**src/rtl/dmem_arbiter.sv**
```systemverilog
// dmem_arbiter: shares one single-port synchronous data SRAM between the core
// data port (d_*) and the host/debug port (h_*). Writes complete in the grant
// cycle; reads return one cycle later through RD_CORE / RD_HOST.
// Build macro DMEM_ARB_STAT_EN adds saturating wait-cycle counters
// (stat_core_wait, stat_host_wait) with a synchronous clear input stat_clr.

module dmem_arbiter #(
  parameter int unsigned ADDR_W = 12,
  parameter int unsigned ARB_RR = 1
) (
  input  logic              clk,
  input  logic              rst,
  input  logic [31:0]       d_addr,
  input  logic              d_wr_req,
  output logic              d_wr_ready,
  input  logic              d_rd_req,
  output logic              d_rd_ready,
  input  logic [3:0]        d_be,
  input  logic [31:0]       d_wr_data,
  output logic [31:0]       d_rd_data,
  input  logic              h_req,
  input  logic              h_we,
  input  logic [31:0]       h_addr,
  input  logic [3:0]        h_be,
  input  logic [31:0]       h_wdata,
  output logic              h_ready,
  output logic [31:0]       h_rdata,
  output logic              m_en,
  output logic              m_we,
  output logic [3:0]        m_be,
  output logic [ADDR_W-1:0] m_addr,
  output logic [31:0]       m_wdata,
  input  logic [31:0]       m_rdata
`ifdef DMEM_ARB_STAT_EN
  ,
  input  logic              stat_clr,
  output logic [15:0]       stat_core_wait,
  output logic [15:0]       stat_host_wait
`endif
);

  localparam logic [1:0] S_IDLE    = 2'd0;
  localparam logic [1:0] S_RD_CORE = 2'd1;
  localparam logic [1:0] S_RD_HOST = 2'd2;

  localparam logic GRANT_CORE = 1'b0;
  localparam logic GRANT_HOST = 1'b1;

  logic [1:0]  state_q, state_d;
  logic        last_grant_q;
  logic [31:0] d_rd_hold_q, h_rd_hold_q;

  logic core_cand, in_idle, grant_core, grant_host;
  logic rd_core_ret, rd_host_ret;

  // Byte offset and address bits above the SRAM depth are deliberately ignored.
  logic unused_addr_bits;
  assign unused_addr_bits = ^{d_addr[31:ADDR_W+2], d_addr[1:0],
                              h_addr[31:ADDR_W+2], h_addr[1:0]};

  // Arbitration: grants only from IDLE and never while reset is asserted.
  always_comb begin
    core_cand   = d_wr_req | d_rd_req;
    in_idle     = (state_q == S_IDLE) && !rst;
    grant_core  = in_idle && core_cand &&
                  (!h_req || (ARB_RR == 0) || (last_grant_q == GRANT_HOST));
    grant_host  = in_idle && h_req && !grant_core;
    rd_core_ret = (state_q == S_RD_CORE) && !rst;
    rd_host_ret = (state_q == S_RD_HOST) && !rst;
  end

  // SRAM port mux, ready generation and next state. A core that raises both
  // write and read gets the write first; the read wins a later arbitration.
  always_comb begin
    // NOTE: every output gets a default before any branch so no latch is inferred.
    m_en    = grant_core | grant_host;
    m_we    = 1'b0;
    m_be    = 4'h0;
    m_addr  = '0;
    m_wdata = 32'h0;
    state_d = S_IDLE;
    if (grant_core) begin
      m_we    = d_wr_req;
      m_be    = d_be;
      m_addr  = d_addr[ADDR_W+1:2];
      m_wdata = d_wr_data;
      if (!d_wr_req) state_d = S_RD_CORE;
    end else if (grant_host) begin
      m_we    = h_we;
      m_be    = h_be;
      m_addr  = h_addr[ADDR_W+1:2];
      m_wdata = h_wdata;
      if (!h_we) state_d = S_RD_HOST;
    end
    d_wr_ready = grant_core && d_wr_req;
    d_rd_ready = rd_core_ret;
    h_ready    = (grant_host && h_we) || rd_host_ret;
    d_rd_data  = rst ? 32'h0 : (rd_core_ret ? m_rdata : d_rd_hold_q);
    h_rdata    = rst ? 32'h0 : (rd_host_ret ? m_rdata : h_rd_hold_q);
  end

  // State, round-robin history and read-data hold registers.
  always_ff @(posedge clk) begin
    // NOTE: clocked state uses non-blocking assignments only.
    if (rst) begin
      state_q      <= S_IDLE;
      last_grant_q <= GRANT_HOST;
      d_rd_hold_q  <= 32'h0;
      h_rd_hold_q  <= 32'h0;
    end else begin
      state_q <= state_d;
      if (grant_core)      last_grant_q <= GRANT_CORE;
      else if (grant_host) last_grant_q <= GRANT_HOST;
      if (rd_core_ret) d_rd_hold_q <= m_rdata;
      if (rd_host_ret) h_rd_hold_q <= m_rdata;
    end
  end

`ifdef DMEM_ARB_STAT_EN
  logic [15:0] stat_core_q, stat_host_q;
  logic        core_wait, host_wait;

  // A requester waits when pending, not granted, and not in its own read-return
  // cycle; the grant cycle of a read counts as served.
  always_comb begin
    core_wait = core_cand && !grant_core && (state_q != S_RD_CORE);
    host_wait = h_req && !grant_host && (state_q != S_RD_HOST);
  end

  // Saturating wait counters; clear has priority over increment.
  always_ff @(posedge clk) begin
    if (rst || stat_clr) begin
      stat_core_q <= 16'h0;
      stat_host_q <= 16'h0;
    end else begin
      if (core_wait && (stat_core_q != 16'hFFFF)) stat_core_q <= stat_core_q + 16'd1;
      if (host_wait && (stat_host_q != 16'hFFFF)) stat_host_q <= stat_host_q + 16'd1;
    end
  end

  assign stat_core_wait = stat_core_q;
  assign stat_host_wait = stat_host_q;
`endif

endmodule

```
**config.mk**
```make
export PLATFORM = asap7
export DESIGN_NAME = dmem_arbiter
export DESIGN_NICKNAME = d
export VERILOG_FILES = /design/src/rtl/dmem_arbiter.sv
export SDC_FILE = /design/constraint.sdc
export NUM_CORES = 1
export LEC_CHECK = 0
export ABC_AREA = 1
export BUFFER_PORTS_ARGS = -buffer_cell BUFx2_ASAP7_75t_R
export CAP_MARGIN = 0
export CORE_ASPECT_RATIO = 0.7
export CORE_MARGIN = 1
export CORE_UTILIZATION = 45
export CORNER = BC
export CTS_BUF_LIST = BUFx4_ASAP7_75t_R
export DETAILED_ROUTE_END_ITERATION = 8
export GPL_ROUTABILITY_DRIVEN = 1
export PLACE_DENSITY = 0.82
export SLEW_MARGIN = 20
export SYNTH_ARGS = -nofsm -noshare
export SYNTH_HDL_FRONTEND = slang
export SYNTH_SLANG_ARGS = --single-unit
```
**constraint.sdc**
```tcl
# times in ps, capacitances in fF
create_clock -name clk -period 283 [get_ports clk]
set_clock_uncertainty 5 [all_clocks]
set_input_delay 42.45 -clock clk [delete_from_list [all_inputs] [get_ports clk]]
set_output_delay 42.45 -clock clk [all_outputs]
set_load 1 [all_outputs]
```
**asap7_excerpts/config.mk**
```make
# From asap7/config.mk (excerpt)
# A value set with ?= is a default, which the design's own settings replace.
export DONT_USE_CELLS          = *x1p*_ASAP7* *xp*_ASAP7*
export DONT_USE_CELLS          += SDF* ICG*
export IO_PLACER_H             ?= M4
export IO_PLACER_V             ?= M5
export MIN_ROUTING_LAYER       ?= M2
export MIN_CLK_ROUTING_LAYER   ?= M4
export MAX_ROUTING_LAYER       ?= M7
```
**asap7_excerpts/tech.lef**
```lef
# From asap7/lef/asap7_tech_1x_201209.lef (excerpt)
LAYER M1
  TYPE ROUTING ;
  DIRECTION VERTICAL ;
  PITCH 0.036 ;
  WIDTH 0.018 ;
END M1
LAYER M2
  TYPE ROUTING ;
  DIRECTION HORIZONTAL ;
  WIDTH 0.018 ;
  PITCH 0.045 0.036 ;
END M2
LAYER M3
  TYPE ROUTING ;
  DIRECTION VERTICAL ;
  PITCH 0.036 ;
  WIDTH 0.018 ;
END M3
LAYER M4
  TYPE ROUTING ;
  DIRECTION HORIZONTAL ;
  PITCH 0.048 ;
  WIDTH 0.024 ;
END M4
LAYER M5
  TYPE ROUTING ;
  DIRECTION VERTICAL ;
  PITCH 0.048 ;
  WIDTH 0.024 ;
END M5
LAYER M6
  TYPE ROUTING ;
  DIRECTION HORIZONTAL ;
  PITCH 0.064 ;
  WIDTH 0.032 ;
END M6
LAYER M7
  TYPE ROUTING ;
  DIRECTION VERTICAL ;
  PITCH 0.064 ;
  WIDTH 0.032 ;
  TYPE ROUTING ;
  DIRECTION VERTICAL ;
END M7
# From asap7/lef/asap7sc7p5t_28_R_1x_220121a.lef (excerpt)
SITE asap7sc7p5t
  CLASS CORE ;
  SIZE 0.054 BY 0.270 ;
END asap7sc7p5t
```
**asap7_excerpts/setRC.tcl**
```tcl
# From asap7/setRC.tcl (excerpt)
# kohm/um and fF/um, for estimates until the routed wires are extracted.
set_layer_rc -layer M2 -resistance 4.62311E-02 -capacitance 1.84542E-01
set_layer_rc -layer M3 -resistance 3.63251E-02 -capacitance 1.53955E-01
set_layer_rc -layer M4 -resistance 2.03083E-02 -capacitance 1.89434E-01
set_layer_rc -layer M5 -resistance 1.93005E-02 -capacitance 1.71593E-01
set_layer_rc -layer M6 -resistance 1.18619E-02 -capacitance 1.76146E-01
set_layer_rc -layer M7 -resistance 1.25311E-02 -capacitance 1.47030E-01
set_wire_rc -signal -resistance 3.23151E-02 -capacitance 1.73323E-01
set_wire_rc -clock -resistance 5.13971E-02 -capacitance 1.44549E-01
```
**asap7_excerpts/cells.lib**
```liberty
/* Parts of the Liberty data used for synthesis and timing (excerpt, values as in the source).
   Cells: for some kinds of gate, the type with the most total area after synthesis (run 1). It also
   covers part of the worst setup path after synthesis (run 1). Some of that path's arcs have their
   delay table, with only the index points near the path's slews and loads. Where several tables fit
   an arc's edges, the slowest sets its delay; tables that set no delay on this path are left out.
   Units and nominal conditions, the same in each file, are given once. Other cells, attributes and
   tables are omitted. */
/* asap7/lib/NLDM/asap7sc7p5t_OA_RVT_FF_nldm_211120.lib.gz */
library (asap7sc7p5t_OA_RVT_FF_nldm_211120) {
  delay_model : table_lookup;
  capacitive_load_unit (1,ff);
  leakage_power_unit : "1pW";
  time_unit : "1ps";
  voltage_unit : "1V";
  input_threshold_pct_fall : 50;
  input_threshold_pct_rise : 50;
  nom_temperature : 0;
  nom_voltage : 0.77;
  output_threshold_pct_fall : 50;
  output_threshold_pct_rise : 50;
  slew_lower_threshold_pct_fall : 10;
  slew_lower_threshold_pct_rise : 10;
  slew_upper_threshold_pct_fall : 90;
  slew_upper_threshold_pct_rise : 90;
  operating_conditions (PVT_0P77V_0C) {
    process : 1;
    temperature : 0;
    voltage : 0.77;
  }
  lu_table_template (delay_template_7x7_x1) {
    variable_1 : input_net_transition;
    variable_2 : total_output_net_capacitance;
  }
  cell (OAI21x1_ASAP7_75t_R) {
    area : 0.11664;
    leakage_power () {
      value : 91.5746;
    }
    pin (Y) {
      direction : output;
      function : "(!A1 * !A2) + (!B)";
      timing () {
        related_pin : "B";
        timing_sense : negative_unate;
        timing_type : combinational;
        when : "(!A1 * A2)";
        cell_fall (delay_template_7x7_x1) {
          index_1 ("20, 40");
          index_2 ("0.72, 1.44");
          values ( \
            "9.66994, 11.7389", \
            "12.1052, 14.8063" \
          );
        }
      }
    }
    pin (A1) {
      direction : input;
      capacitance : 1.23921;
    }
    pin (A2) {
      direction : input;
      capacitance : 1.07892;
    }
    pin (B) {
      direction : input;
      capacitance : 1.37889;
    }
  }
}
/* asap7/lib/NLDM/asap7sc7p5t_SIMPLE_RVT_FF_nldm_211120.lib.gz */
library (asap7sc7p5t_SIMPLE_RVT_FF_nldm_250407) {
  lu_table_template (delay_template_7x7) {
    variable_1 : input_net_transition;
    variable_2 : total_output_net_capacitance;
  }
  cell (NAND3x1_ASAP7_75t_R) {
    area : 0.16038;
    cell_leakage_power : 109.163;
    leakage_power () {
      value : 109.163;
    }
    pin (Y) {
      direction : output;
      function : "(!A) + (!B) + (!C)";
      timing () {
        related_pin : "B";
        timing_sense : negative_unate;
        timing_type : combinational;
        cell_rise (delay_template_7x7) {
          index_1 ("10, 20, 40");
          index_2 ("0.72, 1.44, 2.88");
          values ( \
            "10.8462, 12.8956, 16.8746", \
            "13.9325, 16.2046, 20.2144", \
            "18.5257, 21.4435, 26.4983" \
          );
        }
      }
    }
    pin (A) {
      direction : input;
      capacitance : 1.42068;
    }
    pin (B) {
      direction : input;
      capacitance : 1.38196;
    }
    pin (C) {
      direction : input;
      capacitance : 1.33341;
    }
  }
  cell (NOR2x2_ASAP7_75t_R) {
    area : 0.1458;
    pin (Y) {
      direction : output;
      function : "(!A * !B)";
      timing () {
        related_pin : "B";
        timing_sense : negative_unate;
        timing_type : combinational;
        cell_fall (delay_template_7x7) {
          index_1 ("20, 40");
          index_2 ("2.88, 5.76");
          values ( \
            "11.553, 15.7468", \
            "14.6501, 20.1329" \
          );
        }
      }
    }
    pin (A) {
      direction : input;
      capacitance : 2.10831;
    }
    pin (B) {
      direction : input;
      capacitance : 2.22658;
    }
  }
}
/* asap7/lib/NLDM/asap7sc7p5t_SEQ_RVT_FF_nldm_220123.lib */
library (asap7sc7p5t_SEQ_RVT_FF_nldm_220123) {
  lu_table_template (delay_template_7x7) {
    variable_1 : input_net_transition;
    variable_2 : total_output_net_capacitance;
  }
  cell (DFFHQNx1_ASAP7_75t_R) {
    area : 0.2916;
    leakage_power () {
      value : 150.698;
    }
    pin (QN) {
      direction : output;
      function : "IQN";
      timing () {
        related_pin : "CLK";
        timing_sense : non_unate;
        timing_type : rising_edge;
        cell_fall (delay_template_7x7) {
          index_1 ("5, 10");
          index_2 ("2.88, 5.76");
          values ( \
            "41.5655, 50.4255", \
            "43.095, 51.954" \
          );
        }
      }
    }
    pin (CLK) {
      direction : input;
      capacitance : 0.52201;
    }
    pin (D) {
      direction : input;
      capacitance : 0.62135;
    }
    ff (IQN,IQNN) {
      clocked_on : "CLK";
      next_state : "!D";
    }
  }
}
```
Use of the excerpt's cells after synthesis (run 1)
{"lib_cell": "DFFHQNx1", "n": 67, "area_um2": 19.537}
{"lib_cell": "NAND3x1", "n": 49, "area_um2": 7.859}
{"lib_cell": "OAI21x1", "n": 51, "area_um2": 5.949}
{"lib_cell": "NOR2x2", "n": 1, "area_um2": 0.146}
{"lib_cell": "other types (16)", "n": 271, "area_um2": 22.891}
{"lib_cell": "all cells", "n": 439, "area_um2": 56.381}

Worst setup path after synthesis (run 1), arc by arc
OpenSTA, ideal clock, no wires.
{"block": "synth_launch", "path_type": "reg2out", "launch_clock_arrival_ps": 0.0}
{"lib_cell": "DFFHQNx1", "arc": "CLK -> QN", "edges": "rise -> fall", "input_transition_ps": 0.0, "fanout": 7, "load_cap_fF": 5.58, "arc_delay_ps": 48.3}
{"lib_cell": "NAND2x2", "arc": "A -> Y", "edges": "fall -> rise", "input_transition_ps": 37.4, "fanout": 3, "load_cap_fF": 4.35, "arc_delay_ps": 21.5}
{"lib_cell": "NOR2x2", "arc": "B -> Y", "edges": "rise -> fall", "input_transition_ps": 24.7, "fanout": 6, "load_cap_fF": 4.05, "arc_delay_ps": 14.1}
{"lib_cell": "BUFx2", "arc": "A -> Y", "edges": "fall -> fall", "input_transition_ps": 18.5, "fanout": 10, "load_cap_fF": 13.37, "arc_delay_ps": 32.8}
{"lib_cell": "NAND3x1", "arc": "B -> Y", "edges": "fall -> rise", "input_transition_ps": 35.8, "fanout": 1, "load_cap_fF": 1.38, "arc_delay_ps": 20.1}
{"lib_cell": "OAI21x1", "arc": "B -> Y", "edges": "rise -> fall", "input_transition_ps": 21.3, "fanout": 1, "load_cap_fF": 1.00, "arc_delay_ps": 10.7}
{"block": "synth_capture", "arrival_ps": 147.4, "required_ps": 235.6, "path_slack_ps": 88.1}

==> impl_metrics.ini, run 1 <==
[outcome]
status = finished, final reports clean

[logic_synthesis]
yosysWarnings = 1
yosys_register_bits = 67
synth_area_leaders = DFFHQNx1, NAND3x1, OAI21x1, AOI21x1, AND4x1
syn_inst = 439
yosys.area.top_type_share_pct = 34.7
synth_cell_types = 20
synth_area_leader_cell = DFFHQNx1
synth.avg_cell_area_um2 = 0.128
synthesis.nets = 613
syn_area_um2 = 56.4
yosysSeqAreaShare_pct = 34.7

[floorplan]
ios = 291
std_cell_rows = 34
die_width_um = 15.4
die_h_um = 11.4
initial_core_util_pct = 46.0
design.die.area_um2 = 175
core_area_um2 = 122

[setup_path]
cp_max_fo = 36
worst-r2r-setup-slack_ps = 109
endpoint_kind = primary output
slowest_delay_ps = 50
startpoint = state_q[0]
cp_common_cell = NAND2x2
slowest_stage = DFFHQNx1
crit_buf_inv = 2
cp-start-kind = flop
path_class = reg -> out
critPathRequiredTime_ps = 236
cp.arrival_ps = 221
crit_chain = NAND2x2 > NOR3x1 > NAND2x2 > BUFx6f > OAI21x1 > BUFx2
path_delay_family = simple AND/OR/NAND/NOR gates
worstReg2RegStart = state_q[1]

[clock_network]
cts-htree-levels = 3
cts_tree = done
cts_buffers = 9
cts_buffer_depth = 2
clock-sinks = 67
cts-root-buf = BUFx4
clkTransAtPathRegs_ps = 16
clk_latency_ps = 45

[global_route]
grt_max_degree = 66
grt_use_total_pct = 10.8
grt_remaining_overflow = 0
grt_pass1_vias = 5147
grt_pass1_wl_um = 2380

[sta]
max_freq_mhz = 3720
hold_violations = 0
fin_setup_tns_ps = 0
period_share_pct = 95.0
max_slew_margin_pct = 52.2
tightest_slew_ps = 153
setup_violations = 0
slew_violations = 0
grt_setup_unrepaired = no
fin_crit_ps = 269

[placed_design]
place.gp.congestion = 0.586
io_buffer_count = 250
hpwl_um = 1260

[drt]
vias = 4929
routed_wl_um = 1540
dr.pass1.iters = 2
wl_per_cell_um = 2.05
drt_iter0_drc = 125
drc = 0
ant_nets = 0
viasPerCell = 6.55

[cells_and_area]
drive_gt1_share_pct = 47.7
syn2layout_area_growth_pct = 36.9
nets = 853
fin_util_pct = 63.0
diodes = 0

[run]
maxCapViolCount = 0

[power]
power.leakage_nw = 47.4
ir_drop_uv = 2980
power.density_nw_per_um2 = 11100

[hold_path]
hold_start = d_wr_req
hp-class = in -> reg
[layer usage]
| metal | part of all wire [%] | track usage, % | vias to the layer above | routed length [µm] |
|---|---|---|---|---|
| M1 | - | - | 1965 | - |
| M2 | 31 | 19.7 | 2456 | 484 |
| M3 | 44 | 20.1 | 380 | 675 |
| M4 | 18 | 9.13 | 124 | 274 |
| M5 | 6.8 | 4.45 | 2 | 105 |
| M6 | 0 | 0 | 2 | 0 |
| M7 | 0 | 0 | - | 0 |
[final timing paths]
path,endpoint,cells after the start
max,m_addr[9],6
min,state_q[0],2
max reg2reg,h_rd_hold_q[22],5
min reg2reg,h_rd_hold_q[28],2
[cells by family after synthesis]
kind of cell | count (synthesis) | synth area share (%)
AO/OA/AOI/OAI | 148 | 28.1
AND/OR/NAND/NOR | 127 | 27.2
buffers and inverters | 97 | 10.1
flip-flops | 67 | 34.7
[stage by stage]
stage,cells,setup slack (ps),area [µm²],total power [mW],hold WS (ps)
global placement,733,43.9,75.4,0.642,39.9
global route,752,5.41,77.2,0.880,0.889
floorplan,439,88.1,56.4,0.543,33.9
CTS,752,4.14,77.1,0.859,1.85
detailed placement,733,43.1,75.4,0.646,40.3
finish,752,14.2,77.2,0.855,2.80
[placed cells by master (no fill, tap or decap)]
| master | count |
|---|---|
| AND2x2 | 1 |
| AND4x1 | 32 |
| AO21x1 | 33 |
| AOI21x1 | 32 |
| BUFx2 | 251 |
| BUFx3 | 11 |
| BUFx4 | 9 |
| BUFx4f | 1 |
| BUFx6f | 7 |
| DFFHQNx1 | 67 |
| INVx1 | 54 |
| INVx2 | 6 |
| INVx3 | 1 |
| INVx4 | 2 |
| NAND2x1 | 3 |
| NAND2x2 | 2 |
| NAND3x1 | 49 |
| NOR2x1 | 36 |
| NOR2x2 | 2 |
| NOR3x1 | 1 |
| OA21x2 | 32 |
| OAI21x1 | 51 |
| OR2x6 | 1 |
[registers in the layout, summed over array words and instances (netlist names)]
| register | count |
|---|---|
| h_rd_hold_q | 32 |
| d_rd_hold_q | 32 |
| last_grant_q | 1 |
| state_q | 2 |
[final cells by class]
type                            instances  area (µm²)
Fill cell                             618        45.3
Multi-Input combinational cell        275        31.4
Timing Repair Buffer                  270        20.4
Sequential cell                        67        19.5
Inverter                               56        2.49
Tap cell                               68        1.98
Clock buffer                            9       0.919
Clock inverter                          7       0.467
[where the power goes]
part | switching, mW | internal [mW]
Combinational | 0.132 | 0.115
Clock | 0.135 | 0.0858
Sequential | 0.00798 | 0.379
[what timing repair did]
action                                 in CTS  in global routing
gates resized for setup                     1                  2
setup buffers                               2                  0
setup endpoints to repair                  13                 37
endpoints found under the hold margin       1                  0
hold buffers                                1                  0
pin swaps                                   1                  0
[cell usage after synthesis]
cell type / instances
AND2x2: 1
AND4x1: 32
AO21x1: 33
AOI21x1: 32
BUFx2: 30
BUFx3: 9
BUFx4: 1
BUFx5: 1
DFFHQNx1: 67
INVx1: 54
INVx2: 2
NAND2x1: 4
NAND2x2: 1
NAND3x1: 49
NOR2x1: 37
NOR2x2: 1
NOR3x1: 1
OA21x2: 32
OAI21x1: 51
OR2x2: 1
Power figures use the tool's default switching activity.
==> inputs of run 2 (changes only) <==
--- a/config.mk
+++ b/config.mk
@@ -6,7 +6,6 @@
 export NUM_CORES = 1
 export LEC_CHECK = 0
 export ABC_AREA = 1
-export BUFFER_PORTS_ARGS = -buffer_cell BUFx2_ASAP7_75t_R
 export CAP_MARGIN = 0
 export CORE_ASPECT_RATIO = 0.7
 export CORE_MARGIN = 1
@@ -14,8 +13,9 @@
 export CORNER = BC
 export CTS_BUF_LIST = BUFx4_ASAP7_75t_R
 export DETAILED_ROUTE_END_ITERATION = 8
+export DONT_BUFFER_PORTS = 1
 export GPL_ROUTABILITY_DRIVEN = 1
-export PLACE_DENSITY = 0.82
+export PLACE_DENSITY = 0.61
 export SLEW_MARGIN = 20
 export SYNTH_ARGS = -nofsm -noshare
 export SYNTH_HDL_FRONTEND = slang
==> constraint.sdc (replaced) <==
# times in ps, capacitances in fF
create_clock -name clk -period 307 [get_ports clk]
set_clock_uncertainty 5 [all_clocks]
set_input_delay 46.05 -clock clk [delete_from_list [all_inputs] [get_ports clk]]
set_output_delay 46.05 -clock clk [all_outputs]
set_load 1 [all_outputs]
==> run 2 against run 1 <==
Against the previous run: register-to-register slack got worse by 13 ps; final area decreased by 22%; worst setup slack got worse by 1.9 ps; first-iteration DRC count decreased by 67%; via count decreased by 18%; utilization decreased by 14 points; critical endpoint is now d_rd_data[0]; critical path depth decreased by 1; sequential power decreased by 8.0%; hold slack got worse by 0.25 ps; non-clock buffer count decreased by 224.
==> impl_metrics.ini, run 2 (synthesized netlist as in run 1, its figures left out) <==
[placed_design]
place_ws_ps = 69.2
hpwl_um = 1030
numPlacedInstances = 476
place_area_um2 = 56.5
place.gp.congestion = 0.594
io_buffer_count = 0

[clock_network]
clkTransAtPathRegs_ps = 17
postCtsSetupRepairBufs = 0
cts-root-buf = BUFx4
cts_buffers = 9
cts-htree-levels = 3
clock-sinks = 67
cts_tree = done
clk_latency_ps = 46
cts_buffer_depth = 2

[setup_path]
critPathRequiredTime_ps = 256
cp_max_fo = 31
slowest_delay_ps = 52
crit_buf_inv = 2
path_class = reg -> out
path_delay_family = buffers and inverters
cp-start-kind = flop
crit_chain = INVx2 > OR2x2 > BUFx6f > AOI21x1 > OA21x2
slowest_stage = OR2x2
cp.arrival_ps = 244
endpoint_kind = primary output

[cells_and_area]
final_cell_mix = DFFHQNx1, INVx1, OAI21x1, NAND3x1
final.fill_count = 624
drive_gt1_share_pct = 22.2
nets = 629
final-instance-count-excl-fill = 528
fin_util_pct = 49.5
reg_top3 = d_rd_hold_q: 32 flops, h_rd_hold_q: 32 flops, state_q: 2 flops
stdcell_area_um2 = 60.6
diodes = 0
final_common_cell = DFFHQNx1
syn2layout_area_growth_pct = 7.40

[drt]
dr_wl_m4_um = 247
routed_wl_um = 1370
ant_nets = 0
dr.pass1.iters = 2
vias = 4062
viasPerCell = 7.69
wl_m2_um = 452
wl_per_cell_um = 2.59
drc = 0
wl_m3_um = 543
drt_iter0_drc = 41

[floorplan]
die_h_um = 11.4
die_width_um = 15.4
core_area_um2 = 122
design.die.area_um2 = 175
std_cell_rows = 34
ios = 291
initial_core_util_pct = 46.0

[global_route]
grt_max_degree = 67
grt_remaining_overflow = 0
grt_pass1_vias = 4024
grt_pass1_wl_um = 2070
grt_use_total_pct = 9.49

[sta]
fin_ws_ps = 12.4
max_freq_mhz = 3390
fin_hold_ws_ps = 2.54
max_slew_margin_pct = 59.2
setup_violations = 0
grt_setup_unrepaired = no
slew_violations = 0
fin_crit_ps = 295
period_share_pct = 96.0
hold_violations = 0
fin_setup_tns_ps = 0
tightest_slew_ps = 131

[power]
power.density_nw_per_um2 = 11800
power.leakage_nw = 35.5
totalPowerFinal_uw = 712
ir_drop_uv = 3250

[run]
maxCapViolCount = 0

[hold_path]
hp-class = in -> reg

[outcome]
status = finished, final reports clean
[run 2: cell count changes in the layout (fill, tap and decap cells not counted)]
cell    previous run  this run
BUFx6f             7         5
INVx3              1         2
BUFx4f             1         0
BUFx3             11         5
BUFx2            251        36
INVx2              6         4
OR2x6              1         0
INVx6              0         1
OR2x2              0         1
[run 2: worst paths after layout]
check | start | endpoint | slack, ps | cells past startpoint
max reg2reg | state_q[1] | d_rd_hold_q[0] | 96 | 5
min reg2reg | d_rd_hold_q[5] | d_rd_hold_q[5] | 41 | 2
max | state_q[1] | d_rd_data[0] | 12 | 5
min | rst | d_rd_hold_q[1] | 3 | 2
[run 2: final cells by class]
type	count	area (µm²)	share of cell area, %
clock inverter	7	0.554	0.915
inverter	56	2.48	4.09
multi-input combinational	275	31.3	51.7
tap	68	1.98	3.27
clock buffer	9	0.919	1.52
sequential	67	19.5	32.3
timing repair buffer	46	3.79	6.26
[run 2: worst reg2reg max path, stage by stage, from the launching register on]
cell and delay, ps:
DFFHQNx1 40, INVx2 21, OR2x2 55, BUFx6f 36, AOI21x1 25, OA21x2 20
[run 2: report_power, final]
| group | internal, mW | switching [mW] | leakage [nW] |
|---|---|---|---|
| Clock | 0.0824 | 0.130 | 1.08 |
| Sequential | 0.349 | 0.00722 | 11.0 |
| Combinational | 0.0537 | 0.0897 | 23.5 |
[run 2: what timing repair did]
action	4_1_cts	5_1_grt
hold endpoints to repair	34	0
hold buffers	36	0
gates resized for setup	0	0
[run 2: per-layer routing]
metal / vias to the layer above / GRT usage, % / share of wire [%]
M1: 1517 / - / -
M2: 2015 / 18.6 / 33
M3: 378 / 16.1 / 40
M4: 152 / 8.35 / 18
M5: 0 / 4.30 / 9.2
M6: 0 / 0 / 0
M7: - / 0 / 0
==> inputs of run 3 (changes only) <==
--- a/config.mk
+++ b/config.mk
@@ -6,6 +6,7 @@
 export NUM_CORES = 1
 export LEC_CHECK = 0
 export ABC_AREA = 1
+export BUFFER_PORTS_ARGS = -buffer_cell BUFx2_ASAP7_75t_R
 export CAP_MARGIN = 0
 export CORE_ASPECT_RATIO = 0.7
 export CORE_MARGIN = 1
@@ -13,9 +14,8 @@
 export CORNER = BC
 export CTS_BUF_LIST = BUFx4_ASAP7_75t_R
 export DETAILED_ROUTE_END_ITERATION = 8
-export DONT_BUFFER_PORTS = 1
 export GPL_ROUTABILITY_DRIVEN = 1
-export PLACE_DENSITY = 0.61
+export PLACE_DENSITY = 0.82
 export SLEW_MARGIN = 20
 export SYNTH_ARGS = -nofsm -noshare
 export SYNTH_HDL_FRONTEND = slang
==> run 3 against run 2 <==
Against the previous run: routed wire length increased by 14%; count of clock-buffer cells in the layout increased by 1; combinational power increased by 59%; cell count increased by 42%; total power increased by 9.8%; final area increased by 27%; first-iteration DRC count increased by 49%; non-clock buffer count increased by 224; clock power decreased by 8%; largest cell class unchanged.
==> impl_metrics.ini, run 3 (synthesized netlist as in run 1, its figures left out) <==
[setup_path]
crit_chain = AND2x2 > NOR2x2 > INVx1 > NAND2x2 > BUFx6f > OAI21x1 > BUFx2
slowest_stage = DFFHQNx1
startpoint = last_grant_q
cp_max_fo = 19
cp-start-kind = flop
cp.arrival_ps = 244
worstReg2RegStart = state_q[1]
critPathRequiredTime_ps = 256
endpoint_kind = primary output
path_class = reg -> out
slowest_delay_ps = 38

[drt]
routed_wl_um = 1560
dr.pass1.iters = 3
ant_nets = 0
viasPerCell = 6.71
wl_per_cell_um = 2.08
drc = 0
vias = 5035
drt_iter0_drc = 61

[run]
maxCapViolCount = 0

[sta]
max_freq_mhz = 3390
tightest_slew_ps = 108
max_slew_margin_pct = 66.3
setup_violations = 0
hold_violations = 0
fin_crit_ps = 295
period_share_pct = 96.1
fin_setup_tns_ps = 0
slew_violations = 0
grt_setup_unrepaired = no

[cells_and_area]
stdcell_area_um2 = 77.0
drive_gt1_share_pct = 47.5
reg_top3 = d_rd_hold_q: 32 flops, h_rd_hold_q: 32 flops, state_q: 2 flops
register_area_um2 = 19.5
final_cell_mix = BUFx2, DFFHQNx1, INVx1, OAI21x1, NAND3x1
diodes = 0
final_common_cell = BUFx2
final.fill_count = 606
syn2layout_area_growth_pct = 36.5
nets = 853
multi_input_area_um2 = 31.3

[power]
pwr-share-seq_pct = 45.7
power.leakage_nw = 47.3
power.density_nw_per_um2 = 10200
combPwrFrac_pct = 29.1
p_clk_share_pct = 25.3
ir_drop_uv = 2510
internal-power_uw = 538
swShare_pct = 31.2
switching_power_uw = 244

[placed_design]
place_area_um2 = 75.7
place.gp.congestion = 0.598
io_buffer_count = 250
hpwl_um = 1280

[floorplan]
initial_core_util_pct = 46.0
std_cell_rows = 34
core_area_um2 = 122
die_width_um = 15.4
design.die.area_um2 = 175
die_h_um = 11.4
ios = 291

[outcome]
status = finished, final reports clean

[global_route]
grt_remaining_overflow = 0
grt_max_degree = 66
grt_use_total_pct = 11.0
grt_pass1_wl_um = 2440
grt_pass1_vias = 5132

[clock_network]
cts_buffer_depth = 2
cts_tree = done
cts-root-buf = BUFx4
clkTransAtPathRegs_ps = 15
cts_buffers = 9
postCtsSetupRepairBufs = 0
cts-htree-levels = 3
clock-sinks = 67
cts_hold_buffers = 0
clk_latency_ps = 45
cts_resized = 0

[hold_path]
hp-class = in -> reg
hold_start = h_we
run 3: cell types whose count changed in the layout (fill, tap and decap cells not counted), sizes merged:
cell / change
INV: -3
BUF: +225
run 3: metrics by stage:
step / hold WS, ps / util [%] / power, mW / setup WS (ps) / cells
after floorplan: 37.5 / - / 0.501 / 109 / 439
after global placement: 40.0 / 61.8 / 0.593 / 45.2 / 736
after detailed placement: 40.2 / 61.8 / 0.597 / 41.7 / 736
after CTS: 1.75 / 62.8 / 0.786 / 12.2 / 750
after global routing: 1.11 / 62.8 / 0.804 / 2.27 / 750
final: 2.99 / 62.8 / 0.782 / 12.1 / 750
run 3: metal layers:
metal,share of wire [%],wire length [µm],global-route usage (%)
M5,7.1,110,4.72
M2,32,503,20.8
M3,43,673,20.2
M4,17,272,8.51
M6,0,0,0
M7,0,0,0
run 3: path summary, 6_finish.rpt:
check                                 endpoint  slack (ps)  depth (start not counted)
worst max-delay path                   m_be[0]          12                          7
worst min-delay path                state_q[1]           3                          2
worst max register to register    last_grant_q         104                          6
worst min register to register  d_rd_hold_q[9]          41                          2
run 3: final cells by class:
| cell class | instances | area share, % |
|---|---|---|
| Multi-Input combinational cell | 275 | 40.7 |
| Inverter | 56 | 3.22 |
| Timing Repair Buffer | 270 | 26.5 |
| Clock inverter | 4 | 0.341 |
| Tap cell | 68 | 2.58 |
| Sequential cell | 67 | 25.4 |
| Clock buffer | 10 | 1.33 |
run 3: power by group through the flow:
| stage | combinational [mW] | clock (mW) | sequential (mW) |
|---|---|---|---|
| global placement | 0.225 | 0 | 0.368 |
| detailed placement | 0.228 | 0 | 0.369 |
| finish | 0.227 | 0.197 | 0.357 |
| CTS | 0.228 | 0.200 | 0.357 |
| global route | 0.237 | 0.209 | 0.357 |
| floorplan | 0.133 | 0 | 0.368 |
run 3: critical path: cells and delay by family (launching register included):
kind | cells | cell delay, ps
AND/OR/NAND/NOR | 3 | 80
buffers and inverters | 3 | 62
flip-flops | 1 | 38
AO/OA/AOI/OAI | 1 | 10
